**src/rtl/panda_mem_arbiter.sv**
```systemverilog
// panda_mem_arbiter: shares one single-ported memory bus between the
// instruction-fetch port and the load/store port, one transaction at a time.
module panda_mem_arbiter #(
    parameter int unsigned MAX_DATA_STREAK = 4
) (
    input  logic        clk_i,
    input  logic        rst_i,
    input  logic        instr_req_i,
    input  logic [31:0] instr_addr_i,
    output logic        instr_gnt_o,
    output logic        instr_rvalid_o,
    output logic [31:0] instr_rdata_o,
    input  logic        data_req_i,
    input  logic [31:0] data_addr_i,
    input  logic [3:0]  data_we_i,
    input  logic [31:0] data_wdata_i,
    output logic        data_gnt_o,
    output logic        data_rvalid_o,
    output logic [31:0] data_rdata_o,
    output logic        mem_req_o,
    output logic [31:0] mem_addr_o,
    output logic [3:0]  mem_we_o,
    output logic [31:0] mem_wdata_o,
    input  logic        mem_gnt_i,
    input  logic        mem_rvalid_i,
    input  logic [31:0] mem_rdata_i,
    output logic        spurious_o
);

    typedef enum logic [1:0] {
        ST_IDLE,
        ST_ADDR,
        ST_RESP
    } state_t;

    localparam logic [3:0] STREAK_MAX = 4'(MAX_DATA_STREAK);

    state_t      r_state;
    state_t      w_state_nxt;
    logic        r_owner_data;
    logic [3:0]  r_streak;
    logic        r_mem_req;
    logic [31:0] r_mem_addr;
    logic [3:0]  r_mem_we;
    logic [31:0] r_mem_wdata;
    logic        r_spurious;

    logic        w_any_req;
    logic        w_sat;
    logic        w_pick_data;
    logic        w_start;
    logic        w_in_addr;
    logic        w_in_resp;

    assign w_any_req   = instr_req_i | data_req_i;
    assign w_sat       = (r_streak >= STREAK_MAX);
    // Data wins ties unless it has starved the fetch port long enough.
    assign w_pick_data = data_req_i & ~(instr_req_i & w_sat);
    assign w_start     = (r_state == ST_IDLE) & w_any_req;
    assign w_in_addr   = (r_state == ST_ADDR);
    assign w_in_resp   = (r_state == ST_RESP);

    // State register; reset abandons any outstanding transaction.
    always_ff @(posedge clk_i or posedge rst_i) begin
        if (rst_i) begin
            r_state <= ST_IDLE;
        end else begin
            r_state <= w_state_nxt;
        end
    end

    // Next-state logic: one request, one grant, one response.
    always_comb begin
        w_state_nxt = r_state;
        unique case (r_state)
            ST_IDLE: if (w_any_req)    w_state_nxt = ST_ADDR;
            ST_ADDR: if (mem_gnt_i)    w_state_nxt = ST_RESP;
            ST_RESP: if (mem_rvalid_i) w_state_nxt = ST_IDLE;
            default:                   w_state_nxt = ST_IDLE;
        endcase
    end

    // Latch the winner's attributes and hold them until memory grants.
    always_ff @(posedge clk_i or posedge rst_i) begin
        if (rst_i) begin
            r_mem_req    <= 1'b0;
            r_mem_addr   <= 32'h0;
            r_mem_we     <= 4'h0;
            r_mem_wdata  <= 32'h0;
            r_owner_data <= 1'b0;
        end else if (w_start) begin
            r_mem_req    <= 1'b1;
            r_owner_data <= w_pick_data;
            if (w_pick_data) begin
                r_mem_addr  <= data_addr_i;
                r_mem_we    <= data_we_i;
                r_mem_wdata <= data_wdata_i;
            end else begin
                r_mem_addr  <= instr_addr_i;
                r_mem_we    <= 4'h0;
                r_mem_wdata <= 32'h0;
            end
        end else if (w_in_addr && mem_gnt_i) begin
            r_mem_req <= 1'b0;
        end
    end

    // Count data wins that left a fetch waiting; any other win clears it.
    always_ff @(posedge clk_i or posedge rst_i) begin
        if (rst_i) begin
            r_streak <= 4'h0;
        end else if (w_start) begin
            if (w_pick_data && instr_req_i) begin
                if (!w_sat) begin
                    r_streak <= r_streak + 4'h1;
                end
            end else begin
                r_streak <= 4'h0;
            end
        end
    end

    // Sticky flag for responses that no transaction was waiting for.
    always_ff @(posedge clk_i or posedge rst_i) begin
        if (rst_i) begin
            r_spurious <= 1'b0;
        end else if (mem_rvalid_i && !w_in_resp) begin
            r_spurious <= 1'b1;
        end
    end

    assign mem_req_o      = r_mem_req;
    assign mem_addr_o     = r_mem_addr;
    assign mem_we_o       = r_mem_we;
    assign mem_wdata_o    = r_mem_wdata;
    assign spurious_o     = r_spurious;

    assign instr_gnt_o    = w_in_addr & mem_gnt_i & ~r_owner_data;
    assign data_gnt_o     = w_in_addr & mem_gnt_i & r_owner_data;
    assign instr_rvalid_o = w_in_resp & mem_rvalid_i & ~r_owner_data;
    assign data_rvalid_o  = w_in_resp & mem_rvalid_i & r_owner_data;
    assign instr_rdata_o  = mem_rdata_i;
    assign data_rdata_o   = mem_rdata_i;

endmodule

```
**config.mk**
```make
export PLATFORM = asap7
export DESIGN_NAME = panda_mem_arbiter
export DESIGN_NICKNAME = d
export VERILOG_FILES = /design/src/rtl/panda_mem_arbiter.sv
export SDC_FILE = /design/constraint.sdc
export NUM_CORES = 1
export LEC_CHECK = 0
export ABC_AREA = 1
export BUFFER_PORTS_ARGS = -buffer_cell BUFx2_ASAP7_75t_R
export CORE_UTILIZATION = 51
export CORNER = WC
export CTS_CLUSTER_DIAMETER = 8
export DETAILED_ROUTE_END_ITERATION = 10
export MAX_ROUTING_LAYER = M5
export PLACE_DENSITY_LB_ADDON = 0.15
export SYNTH_ARGS = -nofsm -noshare
export SYNTH_HDL_FRONTEND = slang
export SYNTH_SLANG_ARGS = --single-unit
```
**constraint.sdc**
```tcl
# times in ps, capacitances in fF
create_clock -name clk_i -period 1010 [get_ports clk_i]
set_clock_uncertainty 5 [all_clocks]
set_input_delay 101 -clock clk_i [delete_from_list [all_inputs] [get_ports clk_i]]
set_output_delay 101 -clock clk_i [all_outputs]
set_load 2 [all_outputs]
```
==> flow_metrics.py <==
metrics = {
    "routing": {
        "post-route-drc-count": 0,
        "vias": 4773,
        "drtIter0Drc": 79,
        "routed_wl_um": 1400,
        "first_pass_iters": 3,
        "viasPerCell": 6.10,
        "post_drt_wl_per_cell_um": 1.79,
        "ant_nets": 0,
    },
    "setup_path": {
        "crit_slowest_cell": "NAND2x2",
        "crit-reg2reg-launch": "r_state[0]",
        "critPathTopFamily": "buffers and inverters",
        "cp_max_fo": 38,
        "worstPathArrival_ps": 724,
        "endpoint_kind": "flop",
        "max_stage_delay_ps": 136,
        "cp.buffers_inverters": 2,
        "ff2ff_setup_slack_ps": 363,
        "worstReg2RegEnd": "mem_wdata_o[29]",
        "path_cells": "NAND2x1, NOR2x1, BUFx3, NAND2x2, BUFx2, OAI21x1",
        "required_ps": 1086,
        "startpoint_type": "flop",
        "path_class": "flop to flop",
        "r2r.worst_path.cells": 6,
    },
    "cells_and_area": {
        "fill_cells": 711,
        "antenna_cells": 0,
        "area_delta_synth_final_pct": 22.0,
        "layout.cells.most_common": "BUFx2",
        "drive_above_1_share_pct": 29.3,
        "final_cell_mix": "BUFx2, INVx1, OAI21x1",
        "nets": 833,
        "layout.cells.non_filler": 782,
        "final-seq-area_um2": 28.8,
        "multi_input_comb_area_um2": 24.4,
    },
    "clock_tree": {
        "cts_setup_buffers": 0,
        "holdBufCountCts": 0,
        "cts.sinks": 76,
        "cts_tree": "built",
        "cts_resized": 0,
        "clockBufferDepth": 2,
        "ctsHtreeMaxLevel": 3,
        "clock_latency_ps": 90,
        "cts_buffers": 9,
        "root_buffer": "BUFx4",
        "clkTransAtPathRegs_ps": 34,
    },
    "logic_synthesis": {
        "syn_inst": 511,
        "synth_seq_cells": 76,
        "synth_top_area_cell": "DFFASRHQNx1",
        "synth_top_area_share_pct": 44.3,
        "avgSynthCellArea_um2": 0.127,
        "synth.area.top_cells": "DFFASRHQNx1, OAI21x1, NAND2x1, BUFx2, INVx1",
        "ys_warn_count": 1,
        "synth_cell_type_count": 15,
        "syn-cell-area_um2": 65.0,
        "synth_seq_area_share_pct": 44.3,
    },
    "timing": {
        "fmax_mhz": 1540,
        "maxSlewViolCount": 0,
        "relSlewSlack_pct": 10.5,
        "fin_crit_sh_pct": 64.1,
        "finalHoldViolations": 0,
        "holdWs_ps": 19.1,
        "setup_viol_count_final": 0,
        "tns_ps": 0,
        "rsz0062_at_grt": "false",
        "fin_crit_ps": 647,
        "setup_slack_ps": 363,
        "max_slew.worst_pin.slew_ps": 286,
    },
    "pwr": {
        "p_leak_nw": 713,
        "power_mw": 0.367,
        "cellPowerDensity_nw_per_um2": 4620,
        "irDropWorstVdd_mv": 3.11,
    },
    "place": {
        "gp_congestion": 0.579,
        "dp_cells": 766,
        "port-buffer-count": 179,
        "hpwl_um": 1060,
        "place_ws_ps": 381,
    },
    "hold_path": {
        "holdCritStartpoint": "mem_rvalid_i",
        "hold_class": "primary input to flop",
        "min_to": "r_state[1]",
        "whs_path_depth": 2,
    },
    "global_route": {
        "grt_overflow_total": 0,
        "grt_pass1_wl_um": 2220,
        "grt_max_degree": 74,
        "grt_use_total_pct": 12.5,
        "grt_pass1_vias": 4601,
    },
    "status": {
        "status": "finished clean",
    },
    "floorplan": {
        "io_pins": 276,
        "die_area_um2": 177,
        "fp-row-count": 41,
        "initial_core_util_pct": 52.3,
        "core_um2": 124,
        "die_w_um": 13.3,
        "fp.dieH_um": 13.3,
    },
    "run": {
        "cap_violations": 0,
    },
}
[metal layers]
metal  track usage [%]  routed length (um)  up-vias
M7                   -                   0        -
M6                   -                   0        0
M5                4.75                 104        0
M4                3.74                 171      194
M3                16.6                 590      380
M2                22.8                 532     2430
M1                   -                   -     1769
[through the flow]
| stage | util [%] | area, um2 |
|---|---|---|
| 6_report | 63.8 | 79.3 |
| 4_1_cts | 63.8 | 79.3 |
| 3_3_place_gp | 62.4 | 77.6 |
| 3_5_place_dp | 62.4 | 77.6 |
| 2_1_floorplan | - | 68.3 |
| 5_1_grt | 63.8 | 79.3 |
[worst max-delay path by stage]
stage,from,end,cells after the start
finish,r_state[0],mem_wdata_o[29],6
global route,r_state[0],mem_wdata_o[29],6
CTS,r_state[0],mem_wdata_o[29],6
detailed placement,r_state[0],mem_we_o[1],6
global placement,r_state[0],mem_we_o[3],6
floorplan,rst_i,mem_addr_o[0],1
[cells by family after synthesis]
kind of cell              after synthesis  share of synthesized area, %
buffers and inverters                 203                          18.1
AOI/OAI and AO/OA                     141                          25.2
and+or+nand+nor                        89                          12.1
DFF                                    76                          44.3
xor gates and xnor gates                1                         0.247
other                                   1                        0.0673
[state kept, by name, summed over array words and instances (netlist names)]
name / cells
mem_addr_o: 32
mem_wdata_o: 32
mem_we_o: 4
r_streak: 3
r_state: 2
mem_req_o: 1
r_owner_data: 1
spurious_o: 1
[synthesized netlist by cell type]
library cell,n
INVx2,1
XOR2x2,1
INVx1,115
TIEHIx1,1
DFFASRHQNx1,76
BUFx6f,4
OAI21x1,105
NAND2x2,1
AO21x1,3
BUFx2,80
AND4x1,2
BUFx3,3
AOI21x1,33
NOR2x1,6
NAND2x1,80
[worst reg2reg max path, stage by stage (launching register included)]
cell	delay (ps)
DFFASRHQNx1	125
NAND2x1	53
NOR2x1	29
BUFx3	106
NAND2x2	159
BUFx2	127
OAI21x1	34
[power breakdown]
part,internal (mW),switching [mW],total [mW]
combinational,0.0755,0.122,0.198
clock,0.0221,0.0236,0.0457
sequential,0.112,0.0109,0.123
total,0.210,0.156,0.367
[final cells by class]
cell class	instances	area share (%)
Tie cell	76	4.19
Sequential cell	76	36.3
Clock inverter	3	0.294
Tap cell	82	3.01
Multi-Input combinational cell	231	30.7
Inverter	116	6.50
Timing Repair Buffer	185	17.0
Clock buffer	13	1.91
Note: power is estimated with default switching activity, not from simulation.
